### config.mk
export PLATFORM = asap7
export DESIGN_NAME = dmem_arbiter
export DESIGN_NICKNAME = d
export VERILOG_FILES = /design/src/rtl/dmem_arbiter.sv
export SDC_FILE = /design/constraint.sdc
export NUM_CORES = 1
export LEC_CHECK = 0
export BUFFER_PORTS_ARGS = -buffer_cell BUFx2_ASAP7_75t_R
export CAP_MARGIN = 20
export CELL_PAD_IN_SITES_DETAIL_PLACEMENT = 1
export CELL_PAD_IN_SITES_GLOBAL_PLACEMENT = 1
export CORE_ASPECT_RATIO = 1.4
export CORE_MARGIN = 3
export CORE_UTILIZATION = 23
export CORNER = TC
export CTS_BUF_LIST = BUFx4_ASAP7_75t_R
export DETAILED_ROUTE_END_ITERATION = 7
export PLACE_DENSITY_LB_ADDON = 0.12
export SYNTH_ARGS = -nofsm -noshare
export SYNTH_HDL_FRONTEND = slang
export SYNTH_SLANG_ARGS = --single-unit
export TNS_END_PERCENT = 1
### constraint.sdc
# times in ps, capacitances in fF
create_clock -name clk_i -period 680 [get_ports clk_i]
set_clock_uncertainty 20 [all_clocks]
set_input_delay 68 -clock clk_i [delete_from_list [all_inputs] [get_ports clk_i]]
set_output_delay 68 -clock clk_i [all_outputs]
set_load 10 [all_outputs]
### src/rtl/dmem_arbiter.sv
`default_nettype none
// ============================================================================
// Module   : dmem_arbiter
// Purpose  : Shares the single-ported data memory between the CPU load/store
//            path and a secondary DMA/debug requester. The CPU normally wins;
//            a starvation counter forces a DMA grant after STARVE_LIMIT
//            consecutive denied cycles, and multi-beat DMA bursts lock the
//            memory to the DMA (with CPU gap-fill when the DMA idles).
// Ports    : clk_i, reset_i          - clock, async active-high reset
//            cpu_*                   - CPU request/grant/stall/read-return
//            dma_*                   - DMA beat request/grant/read-return
//            mem_*                   - memory port (read data 1 cycle later)
//            stat_*                  - optional statistics counters
// Options  : DMEM_ARB_STATS_EN - adds stat_cpu_stall_o / stat_dma_beats_o
// Revision : 1.0 - initial release
// ============================================================================
module dmem_arbiter #(
    parameter int ADDR_W       = 32,
    parameter int DATA_W       = 32,
    parameter int STARVE_LIMIT = 8,
    parameter int LEN_W        = 4
) (
    input  logic              clk_i,
    input  logic              reset_i,
    input  logic              cpu_req_i,
    input  logic              cpu_we_i,
    input  logic [ADDR_W-1:0] cpu_addr_i,
    input  logic [DATA_W-1:0] cpu_wdata_i,
    input  logic [3:0]        cpu_mask_i,
    output logic              cpu_gnt_o,
    output logic              cpu_stall_o,
    output logic              cpu_rvalid_o,
    output logic [DATA_W-1:0] cpu_rdata_o,
    input  logic              dma_req_i,
    input  logic              dma_we_i,
    input  logic [ADDR_W-1:0] dma_addr_i,
    input  logic [DATA_W-1:0] dma_wdata_i,
    input  logic [LEN_W-1:0]  dma_len_i,
    output logic              dma_gnt_o,
    output logic              dma_rvalid_o,
    output logic [DATA_W-1:0] dma_rdata_o,
    output logic              mem_re_o,
    output logic              mem_we_o,
    output logic [ADDR_W-1:0] mem_addr_o,
    output logic [DATA_W-1:0] mem_wdata_o,
    output logic [3:0]        mem_mask_o,
`ifdef DMEM_ARB_STATS_EN
    output logic [31:0]       stat_cpu_stall_o,
    output logic [31:0]       stat_dma_beats_o,
`endif
    input  logic [DATA_W-1:0] mem_rdata_i
);

    localparam logic [0:0]       c_arb_cpu      = 1'b0;
    localparam logic [0:0]       c_arb_dma      = 1'b1;
    localparam logic [7:0]       c_starve_limit = 8'(STARVE_LIMIT);
    localparam logic [LEN_W-1:0] c_len_one      = LEN_W'(1);
    localparam logic [LEN_W-1:0] c_len_zero     = '0;

    logic [0:0]       r_state;
    logic [0:0]       w_state_nxt;
    logic [7:0]       r_starve_cnt;
    logic [7:0]       w_starve_nxt;
    logic [LEN_W-1:0] r_remaining;
    logic [LEN_W-1:0] w_remaining_nxt;
    logic             r_rvalid;
    logic             r_owner_dma;
    logic             w_cpu_gnt;
    logic             w_dma_gnt;
    logic             w_rd_accept;

    // ------------------------------------------------------------------
    // Grant decision. Grants are held low while reset is asserted so the
    // memory port is quiet even though requesters may still be asserting.
    // ------------------------------------------------------------------
    always_comb begin
        w_cpu_gnt = 1'b0;
        w_dma_gnt = 1'b0;
        if (!reset_i) begin
            if (r_state == c_arb_dma) begin
                // Locked burst: DMA owns the port, CPU only fills idle gaps.
                w_dma_gnt = dma_req_i;
                w_cpu_gnt = cpu_req_i & ~dma_req_i;
            end else begin
                if (dma_req_i && (r_starve_cnt == c_starve_limit)) begin
                    w_dma_gnt = 1'b1;
                end else if (cpu_req_i) begin
                    w_cpu_gnt = 1'b1;
                end else if (dma_req_i) begin
                    w_dma_gnt = 1'b1;
                end
            end
        end
    end

    // ------------------------------------------------------------------
    // Next-state: burst length is captured only on the first beat; the
    // beat that consumes remaining==1 ends the burst.
    // ------------------------------------------------------------------
    always_comb begin
        w_state_nxt     = r_state;
        w_remaining_nxt = r_remaining;
        if (w_dma_gnt) begin
            if (r_state == c_arb_cpu) begin
                w_remaining_nxt = dma_len_i;
                if (dma_len_i != c_len_zero) begin
                    w_state_nxt = c_arb_dma;
                end
            end else begin
                w_remaining_nxt = r_remaining - c_len_one;
                if (r_remaining == c_len_one) begin
                    w_state_nxt = c_arb_cpu;
                end
            end
        end
    end

    // Saturating count of consecutive denied DMA-request cycles.
    always_comb begin
        w_starve_nxt = r_starve_cnt;
        if (!dma_req_i || w_dma_gnt) begin
            w_starve_nxt = 8'd0;
        end else if (r_starve_cnt < c_starve_limit) begin
            w_starve_nxt = r_starve_cnt + 8'd1;
        end
    end

    assign w_rd_accept = (w_cpu_gnt & ~cpu_we_i) | (w_dma_gnt & ~dma_we_i);

    always_ff @(posedge clk_i or posedge reset_i) begin
        if (reset_i) begin
            r_state      <= c_arb_cpu;
            r_starve_cnt <= 8'd0;
            r_remaining  <= '0;
            r_rvalid     <= 1'b0;
            r_owner_dma  <= 1'b0;
        end else begin
            r_state      <= w_state_nxt;
            r_starve_cnt <= w_starve_nxt;
            r_remaining  <= w_remaining_nxt;
            r_rvalid     <= w_rd_accept;
            r_owner_dma  <= w_dma_gnt;
        end
    end

    // ------------------------------------------------------------------
    // Memory port mux. DMA beats are always full-word, so mask is forced.
    // ------------------------------------------------------------------
    always_comb begin
        mem_re_o    = 1'b0;
        mem_we_o    = 1'b0;
        mem_addr_o  = '0;
        mem_wdata_o = '0;
        mem_mask_o  = 4'b0000;
        if (w_cpu_gnt) begin
            mem_re_o    = ~cpu_we_i;
            mem_we_o    = cpu_we_i;
            mem_addr_o  = cpu_addr_i;
            mem_wdata_o = cpu_wdata_i;
            mem_mask_o  = cpu_mask_i;
        end else if (w_dma_gnt) begin
            mem_re_o    = ~dma_we_i;
            mem_we_o    = dma_we_i;
            mem_addr_o  = dma_addr_i;
            mem_wdata_o = dma_wdata_i;
            mem_mask_o  = 4'b1111;
        end
    end

    assign cpu_gnt_o    = w_cpu_gnt;
    assign dma_gnt_o    = w_dma_gnt;
    assign cpu_stall_o  = cpu_req_i & ~w_cpu_gnt;
    assign cpu_rvalid_o = r_rvalid & ~r_owner_dma;
    assign dma_rvalid_o = r_rvalid & r_owner_dma;
    assign cpu_rdata_o  = cpu_rvalid_o ? mem_rdata_i : '0;
    assign dma_rdata_o  = dma_rvalid_o ? mem_rdata_i : '0;

`ifdef DMEM_ARB_STATS_EN
    logic [31:0] r_stat_cpu_stall;
    logic [31:0] r_stat_dma_beats;

    always_ff @(posedge clk_i or posedge reset_i) begin
        if (reset_i) begin
            r_stat_cpu_stall <= 32'd0;
            r_stat_dma_beats <= 32'd0;
        end else begin
            if (cpu_stall_o) begin
                r_stat_cpu_stall <= r_stat_cpu_stall + 32'd1;
            end
            if (w_dma_gnt) begin
                r_stat_dma_beats <= r_stat_dma_beats + 32'd1;
            end
        end
    end

    assign stat_cpu_stall_o = r_stat_cpu_stall;
    assign stat_dma_beats_o = r_stat_dma_beats;
`endif

endmodule
`default_nettype wire

After elaboration in Yosys (flattened, before gate mapping)
Cells that the tools add are included.
{ "word_totals": {"ff_bits": 15, "input_bits": 174, "output_inout_bits": 139, "elab_cells": 54} }
{ "op_classes": {"n_addsub": 2, "order_cmp": 1, "eq_ne": 2, "mux": 27, "bitwise_logic": 12, "reduce_logical": 5} }
{ "ops": {"columns": ["operator", "count"], "rows": [
  ["$mux 32", 6],
  ["$mux 1", 16],
  ["$mux 8", 2],
  ["$mux 4", 3],
  ["$add 8x1->8 const B", 1],
  ["$eq 8x4->1 const B", 1],
  ["$lt 8x4->1 const B", 1],
  ["$and 1x1->1", 6],
  ["$not 1->1", 5],
  ["$eq 4x1->1 const B", 1],
  ["$reduce_bool 4->1", 1],
  ["$sub 4x1->4 const B", 1],
  ["$reduce_bool 2->1", 1],
  ["$logic_and 1x1->1", 1],
  ["$logic_not 1->1", 1],
  ["$logic_or 1x1->1", 1],
  ["$or 1x1->1", 1]
]} }

Longest topological paths before layout
Gate-level depths: netlist of run 1.
{ "depth": {"ltp_word": 7, "mapped_depth": 7} }

Worst setup path after synthesis of run 1
OpenSTA, ideal clock, no wires.
{ "synth_timing": {"path_type": "register to output", "from": "reg r_starve_cnt[7]", "to": "out mem_addr_o[15]", "t_arrival_ps": 293.9, "setup_slack_ps": 298.1, "stages_incl_launch_ff": 8, "cell_sequence": "DFFASRHQNx1 > AND4x1 > AND5x2 > OAI21x1 > INVx4 > BUFx12f > BUFx12f > AO32x1"} }
{ "synth_between": {"elab_chain_len": 7} }
{ "synth_rtl": {"columns": ["element", "line_no", "rtl"], "rows": [
  ["start: declaration", "62", "logic [7:0] r_starve_cnt;"],
  ["start signal: assignment", "139", "r_starve_cnt <= w_starve_nxt;"],
  ["$eq 8x4->1 *", "85", "if (dma_req_i && (r_starve_cnt == c_starve_limit)) begin"],
  ["$logic_and 1x1->1 *", "85", null],
  ["$mux 1", "85", null],
  ["$mux 1", "80", "if (r_state == c_arb_dma) begin"],
  ["$mux 1", "79", "if (!reset_i) begin"],
  ["$mux 32", "161", "end else if (w_dma_gnt) begin"],
  ["$mux 32 *", "155", "if (w_cpu_gnt) begin"],
  ["end: declaration", "44", "output logic [ADDR_W-1:0] mem_addr_o,"]
]} }
Mark *: on every way between the ends. The rest lies on a longest branch, timed or not.

Final worst setup path of run 1
{ "layout_timing": {"from": "reg r_state", "to": "out mem_addr_o[18]"} }
{ "layout_between": {"elab_chain_len": 4} }
{ "layout_rtl": {"columns": ["element", "line_no", "rtl"], "rows": [
  ["start: declaration", "60", "logic [0:0] r_state;"],
  ["start signal: assignment", "132", "r_state <= c_arb_cpu;"],
  ["start signal: assignment", "138", "r_state <= w_state_nxt;"],
  ["$mux 1", "80", null],
  ["$mux 1", "79", null],
  ["$mux 32", "161", null],
  ["$mux 32 *", "155", null]
]} }
Marked as above.

==> impl_metrics.yaml, run 1 <==
status:
  status: "completed"
timing:
  hold_viol: 0
  tightest_slew_ps: 230
  slew_viol_final: 0
  finalWorstSetupSlack_ps: 141
  min_period_ps: 539
  setup_viol: 0
  rsz0062_at_grt: "false"
  finalCritPeriodShare_pct: 79.2
  relSlewSlack_pct: 28.1
  fmaxAchievable_ghz: 1.86
  tns_ps: 0
yosys:
  ys_seq_area_share_pct: 19.4
  ys_ff_latch: 15
  async_reset_ff_share_pct: 100
  ys.flop_type: "DFFASRHQNx1"
  yosysMostFrequentCell: "AO32x1"
  syn_inst: 251
  ys_top_cells_by_count: "AO32x1 (55), AND2x2 (35), AND3x1 (35), BUFx2 (30)"
  avgSynthCellArea_um2: 0.117
  yosysWarnings: 1
  netlist.area_leader.share_pct: 21.9
  synth_area_leaders: "AO32x1 (22%), DFFASRHQNx1 (19%), AND2x2 (10%)"
  synth_cell_types: 29
  synth_area_um2: 29.3
  synth_top_area_cell: "AO32x1"
clock_network:
  cts.repair.resized: 0
  post-cts-setup-buffer-count: 0
  hold_buffers: 0
  cts_tree: "built"
  cts_max_path_buffers: 2
  cts.sinks: 15
  htree_levels: 1
  cts_buffers: 3
  insertion_delay_ps: 49
  cts-root-buf: "BUFx4"
  clk_pin_slew_ps: 18
worst_setup_path:
  crit_fanout: 60
  crit_arrival_ps: 451
  setup.worst_path.end_class: "primary output"
  path_delay_family: "compound AO/OA/AOI/OAI gates"
  required_ps: 592
  cpPeakStageDelay_ps: 101
  cp_cell_sequence: "NAND2x1 > OAI22x1 > BUFx3 > AO32x2 > BUFx2"
  critPathKind: "reg2out"
  crit_slowest_cell: "DFFASRHQNx1"
  path_buf_inv: 2
  start_kind: "register"
global_route:
  grt_pass1_vias: 4045
  grt_pass1_wl_um: 3010
  grt_max_degree: 89
  grt_usage_pct: 8.45
  grt.overflow.total: 0
routing:
  via_count: 4408
  final_antenna_net_count: 0
  dr.pass1.iters: 4
  drc: 0
  drt_iter0_drc: 213
  wl_per_cell_um: 3.56
  drt-total-wl_um: 2300
  viasPerCell: 6.81
floorplanning:
  io_pins: 313
  die_w_um: 15.5
  die_h_um: 19.3
  start_util_pct: 23.8
  fp.dieArea_um2: 300
  rows: 48
  core-area_um2: 123
power:
  combPwrFrac_pct: 75.9
  p_int_mw: 0.0927
  p_leak_nw: 48.6
  pwr-share-clk_pct: 8.4
  powerDensity_nw_per_um2: 4140
  p_sw_mw: 0.127
  power.total_mw: 0.220
  swShare_pct: 57.8
  pwr-share-seq_pct: 15.7
  ir_drop_uv: 885
worst_hold_path:
  hold_path.class: "in2reg"
place:
  pre_cts_ws_ps: 210
  place_congestion: 0.563
  post-dp-hpwl_um: 2020
  port_buffers: 312
flow_run:
  cap_violations: 0
cells_and_area:
  antenna_cells: 0
  drive_gt1_share_pct: 70.2
  fin_util_pct: 43.1
  final_nets: 726
  syn2layout_area_growth_pct: 81.6
final cells by class:
type,count,area [µm²]
tap,96,2.80
tie,15,0.656
fill,973,70.0
timing repair buffer,315,23.0
sequential,15,5.69
multi-input combinational,188,19.9
clock buffer,4,0.408
inverter,14,0.671
per-layer routing:
metal	share of wire (%)	wire [µm]	up-vias	global-route usage, %
M1	-	-	1581	-
M2	28	656	2169	14.0
M3	36	839	449	13.5
M4	18	414	207	7.61
M5	17	393	2	7.42
M6	0	0	0	0
M7	0	0	-	0
worst register-to-register path, stage delays in order (launching register included):
cell,delay (ps)
DFFASRHQNx1,101
NAND2x1,61
OAI21x1,40
INVx4,51
AO32x1,56
cell families (layout without fill, tap and decap cells):
group | count (synthesis) | after routing | synth area share, %
AOI/OAI and AO/OA | 90 | 90 | 36.8
buffers and inverters | 47 | 333 | 12.4
other | 1 | 15 | 0.149
DFF | 15 | 15 | 19.4
and+or+nand+nor | 95 | 95 | 29.5
xor gates and xnor gates | 3 | 3 | 1.64
path summary, 6_finish.rpt:
path	from	end	slack (ps)	cells past startpoint
hold / removal	dma_len_i[3]	r_remaining[3]	21	3
setup reg to reg	r_state	r_rvalid	332	4
min in group asynchronous	reset_i	r_state	50	3
setup / recovery	r_state	mem_addr_o[18]	141	5
hold reg to reg	r_starve_cnt[3]	r_starve_cnt[3]	43	1
max in group asynchronous	reset_i	r_starve_cnt[2]	537	3
per-stage QoR:
step | hold WS (ps) | instance area [µm²] | cells
global route | 21.2 | 53.1 | 647
detailed placement | 42.5 | 52.7 | 643
CTS | 21.6 | 53.1 | 647
global placement | 42.2 | 52.7 | 643
finish | 21.4 | 53.1 | 647
floorplan | 38.8 | 29.9 | 265
state kept, by name, indices dropped and copies added (netlist names):
name          cells
r_rvalid          1
r_state           1
r_owner_dma       1
r_remaining       4
r_starve_cnt      8
power groups by stage:
stage / registers (mW) / logic [mW] / clock network, mW
after floorplan: 0.0325 / 0.128 / 0
after global placement: 0.0350 / 0.167 / 0
after detailed placement: 0.0350 / 0.168 / 0
after CTS: 0.0345 / 0.168 / 0.0188
after global routing: 0.0352 / 0.172 / 0.0195
final: 0.0345 / 0.167 / 0.0184
cell usage in the layout (no fill, tap or decap):
master,netlist,routed
OA211x2,4,4
OR2x2,1,1
AOI21x1,3,3
AO21x1,1,1
BUFx2,30,312
OA21x2,4,4
OAI22x1,2,2
XOR2x2,1,1
AND4x1,1,1
OA22x2,2,2
AO32x1,55,55
INVx1,13,12
AND5x2,1,1
NOR2x1,8,8
XNOR2x2,2,2
TIEHIx1,1,15
AO32x2,15,15
INVx4,1,1
NAND2x1,6,6
OAI21x1,3,3
AND2x2,35,35
OR4x1,2,2
AOI22x1,1,1
AND3x1,35,35
DFFASRHQNx1,15,15
INVx2,0,1
BUFx4,0,4
AND5x1,2,2
OR2x4,1,1
BUFx3,0,3
OR3x1,3,3
Note: power is estimated with default switching activity, not from simulation.
==> run 2, diff against run 1 <==
Settings changed: CORE_UTILIZATION 23 to 22.
Clock period 680 ps to 520 ps, I/O delays scaled along.
==> impl_metrics.yaml, run 2 (synthesized netlist as in run 1, its figures left out) <==
status:
  status: "completed"
timing:
  min_period_ps: 489
  tns_ps: 0
  slew_viol_final: 0
  setup_viol: 0
  fmaxAchievable_ghz: 2.04
  finalCritPeriodShare_pct: 94.0
  rsz0062_at_grt: "false"
  hold_viol: 0
  relSlewSlack_pct: 21.2
  tightest_slew_ps: 252
cells_and_area:
  fin_util_pct: 41.4
  antenna_cells: 0
  drive_gt1_share_pct: 70.3
  largest_reg_flops: 8
  final_common_cell: "BUFx2"
  final_nets: 727
  top_register: "r_starve_cnt"
  largestRegisters: "r_starve_cnt (8), r_remaining (4)"
  layout_common_cells: "BUFx2 (312), AO32x1 (55), AND2x2 (35), AND3x1 (35)"
  syn2layout_area_growth_pct: 82.1
routing:
  via_count: 4307
  top_layer: "M5"
  dr.pass1.iters: 4
  drt_iter0_drc: 159
  drt-total-wl_um: 2310
  wl_per_cell_um: 3.55
  final_antenna_net_count: 0
  wl_m4_um: 440
  wl_m2_um: 634
  viasPerCell: 6.63
  drc: 0
  route.m3.wl_um: 863
worst_setup_path:
  r2r-start: "r_starve_cnt[6]"
  r2r_end: "r_rvalid"
  reg2reg_slack_ps: 186
  cpPeakStageDelay_ps: 67
  worst-path-stages: 6
  required_ps: 448
  path_buf_inv: 2
  start_kind: "register"
  path_delay_family: "simple AND/OR/NAND/NOR gates"
  critPathKind: "reg2out"
  crit_arrival_ps: 417
  setup.worst_path.end_class: "primary output"
  cp_cell_sequence: "AND4x1 > AND5x2 > OAI22x1 > BUFx6f > AO32x1 > BUFx2"
  crit_fanout: 65
  crit_slowest_cell: "DFFASRHQNx1"
  reg2reg_depth: 5
clock_network:
  cts.sinks: 15
  insertion_delay_ps: 50
  hold_buffers: 0
  cts_max_path_buffers: 2
  cts_buffers: 3
  cts.repair.resized: 0
  cts_tree: "built"
  htree_levels: 1
  cts-root-buf: "BUFx4"
  post-cts-setup-buffer-count: 0
  clk_pin_slew_ps: 20
power:
  powerDensity_nw_per_um2: 5390
  ir_drop_uv: 1310
  p_leak_nw: 48.8
  power.total_mw: 0.287
floorplanning:
  fp.dieArea_um2: 309
  start_util_pct: 22.8
  rows: 49
  die_h_um: 19.6
  die_w_um: 15.7
  core-area_um2: 129
  io_pins: 313
global_route:
  grt_max_degree: 89
  grt_pass1_vias: 4104
  grt_pass1_wl_um: 3020
  grt_usage_pct: 8.22
  grt.overflow.total: 0
worst_hold_path:
  min_to: "r_remaining[3]"
  hold_depth: 3
  hold_path.class: "in2reg"
  min-delay-start: "dma_len_i[3]"
place:
  post-dp-hpwl_um: 2030
  port_buffers: 312
  place_congestion: 0.559
flow_run:
  cap_violations: 0
==> run 2: stage by stage <==
step | cells | setup slack (ps) | area [µm²] | hold slack [ps]
3_5_place_dp | 646 | 104 | 52.9 | 43.7
4_1_cts | 650 | 47.3 | 53.3 | 5.24
2_1_floorplan | 265 | 154 | 29.9 | 38.8
6_report | 650 | 31.0 | 53.3 | 5.75
5_1_grt | 650 | 22.9 | 53.3 | 6.36
3_3_place_gp | 646 | 110 | 52.9 | 41.7
==> run 2: worst max-delay path by stage <==
stage	startpoint	end	slack, ps
6_report	r_starve_cnt[6]	mem_wdata_o[22]	31
5_1_grt	r_starve_cnt[4]	mem_addr_o[18]	23
4_1_cts	r_starve_cnt[4]	mem_addr_o[18]	47
3_5_place_dp	r_starve_cnt[4]	mem_addr_o[18]	104
3_3_place_gp	r_starve_cnt[7]	mem_addr_o[19]	110
2_1_floorplan	r_starve_cnt[7]	mem_addr_o[15]	154
==> run 2: metal layers <==
metal,track usage [%],vias up
M7,0,-
M6,0,0
M5,7.02,0
M4,7.90,204
M3,13.9,398
M2,12.6,2122
M1,-,1583
==> run 2: worst register-to-register path: stages, from the launching register on <==
cell and delay [ps]:
DFFASRHQNx1 67, AND4x1 38, AND5x2 54, OAI21x1 32, INVx4 56, AO32x1 52
==> run 2: layout make-up <==
| type | count | area (µm²) |
|---|---|---|
| inverter | 14 | 0.671 |
| multi-input combinational | 188 | 19.9 |
| tie | 15 | 0.656 |
| clock inverter | 1 | 0.0583 |
| tap | 98 | 2.86 |
| timing repair buffer | 316 | 23.2 |
| clock buffer | 3 | 0.306 |
| sequential | 15 | 5.69 |
| fill | 972 | 75.3 |
==> run 2: where the power goes <==
part           internal, mW  switching, mW  total (mW)
registers            0.0344        0.00769      0.0421
clock network        0.0109         0.0114      0.0223
logic                0.0740          0.149       0.223
total                 0.119          0.168       0.287
==> run 3, diff against run 2 <==
Settings changed: MAX_ROUTING_LAYER from default to M5.
==> impl_metrics.yaml, run 3 (synthesized netlist as in run 1, its figures left out) <==
clock_network:
  cts_tree: "built"
  hold_buffers: 0
  cts.repair.resized: 0
  insertion_delay_ps: 50
  htree_levels: 1
  cts.sinks: 15
  cts_buffers: 3
  cts-root-buf: "BUFx4"
  clk_pin_slew_ps: 20
  cts_max_path_buffers: 2
  post-cts-setup-buffer-count: 0
cells_and_area:
  layout_common_cells: "BUFx2 (312), AO32x1 (55), AND2x2 (35), AND3x1 (35)"
  final_common_cell: "BUFx2"
  largest_reg_flops: 8
  largestRegisters: "r_starve_cnt (8), r_remaining (4)"
  top_register: "r_starve_cnt"
  final_nets: 727
  antenna_cells: 0
  syn2layout_area_growth_pct: 82.1
  drive_gt1_share_pct: 70.3
global_route:
  grt_pass1_vias: 4091
  grt.overflow.total: 0
  grt_usage_pct: 10.7
  grt_pass1_wl_um: 3050
  grt_max_degree: 89
place:
  place_congestion: 0.607
  port_buffers: 312
  pre_cts_ws_ps: 103
  post-dp-hpwl_um: 2020
floorplanning:
  die_w_um: 15.7
  io_pins: 313
  rows: 49
  start_util_pct: 22.8
  die_h_um: 19.6
  fp.dieArea_um2: 309
  core-area_um2: 129
timing:
  hold_viol: 0
  min_period_ps: 499
  setup_viol: 0
  rsz0062_at_grt: "false"
  finalWorstSetupSlack_ps: 20.9
  finalCritPeriodShare_pct: 96.0
  tightest_slew_ps: 255
  relSlewSlack_pct: 20.2
  tns_ps: 0
  slew_viol_final: 0
  fmaxAchievable_ghz: 2.00
routing:
  drt-total-wl_um: 2310
  wl_per_cell_um: 3.56
  dr.pass1.iters: 4
  via_count: 4405
  final_antenna_net_count: 0
  drc: 0
  viasPerCell: 6.78
  drt_iter0_drc: 203
worst_setup_path:
  crit_fanout: 65
  required_ps: 448
  setup.worst_path.end_class: "primary output"
  crit_arrival_ps: 427
  critPathKind: "reg2out"
  start_kind: "register"
power:
  powerDensity_nw_per_um2: 5400
  p_leak_nw: 48.8
  ir_drop_uv: 933
flow_run:
  cap_violations: 0
status:
  status: "completed"
worst_hold_path:
  hold_path.class: "in2reg"
run 3: cell counts in the layout (fill, tap and decap cells not counted):
No cell type changed its count.
run 3: layout make-up:
class / count / area (µm²)
clock inverter: 1 / 0.0583
inverter: 14 / 0.671
sequential: 15 / 5.69
tap: 98 / 2.86
clock buffer: 3 / 0.306
fill: 1002 / 75.3
timing repair buffer: 316 / 23.2
tie: 15 / 0.656
multi-input combinational: 188 / 19.9
run 3: stage by stage:
| step | std cells | utilization, % | hold WS [ps] | instance area (µm²) | power, mW |
|---|---|---|---|---|---|
| after floorplan | 265 | - | 38.8 | 29.9 | 0.210 |
| after global placement | 646 | 41.2 | 41.7 | 52.9 | 0.267 |
| after detailed placement | 646 | 41.2 | 44.1 | 52.9 | 0.268 |
| after CTS | 650 | 41.4 | 5.00 | 53.3 | 0.290 |
| after global routing | 650 | 41.4 | 5.50 | 53.3 | 0.297 |
| final | 650 | 41.4 | 5.17 | 53.3 | 0.288 |
run 3: layer usage:
layer / routed length [µm] / vias to the layer above / global-route usage, %
M1: - / 1583 / -
M2: 746 / 2204 / 15.0
M3: 946 / 434 / 15.4
M4: 312 / 184 / 5.00
M5: 305 / 0 / 5.30
M6: 0 / 0 / -
M7: 0 / - / -
run 3: final timing paths:
| path | to | slack (ps) | startpoint | cells past startpoint |
|---|---|---|---|---|
| setup reg to reg | r_rvalid | 184 | r_starve_cnt[4] | 5 |
| min in group asynchronous | r_remaining[2] | 22 | reset_i | 3 |
| hold reg to reg | r_starve_cnt[3] | 44 | r_starve_cnt[3] | 1 |
| max in group asynchronous | r_remaining[3] | 391 | reset_i | 3 |
| setup / recovery | mem_wdata_o[22] | 21 | r_starve_cnt[4] | 6 |
| hold / removal | r_remaining[3] | 5 | dma_len_i[3] | 3 |
run 3: report_power, final:
part	internal (mW)	switching [mW]
Sequential	0.0344	0.00787
Clock	0.0109	0.0118
Combinational	0.0740	0.149
Total	0.119	0.169
run 3: critical path, stage by stage (launching register included):
cell and delay (ps):
DFFASRHQNx1 68, AND4x1 36, AND5x2 54, OAI22x1 34, BUFx6f 34, AO32x1 61, BUFx2 39
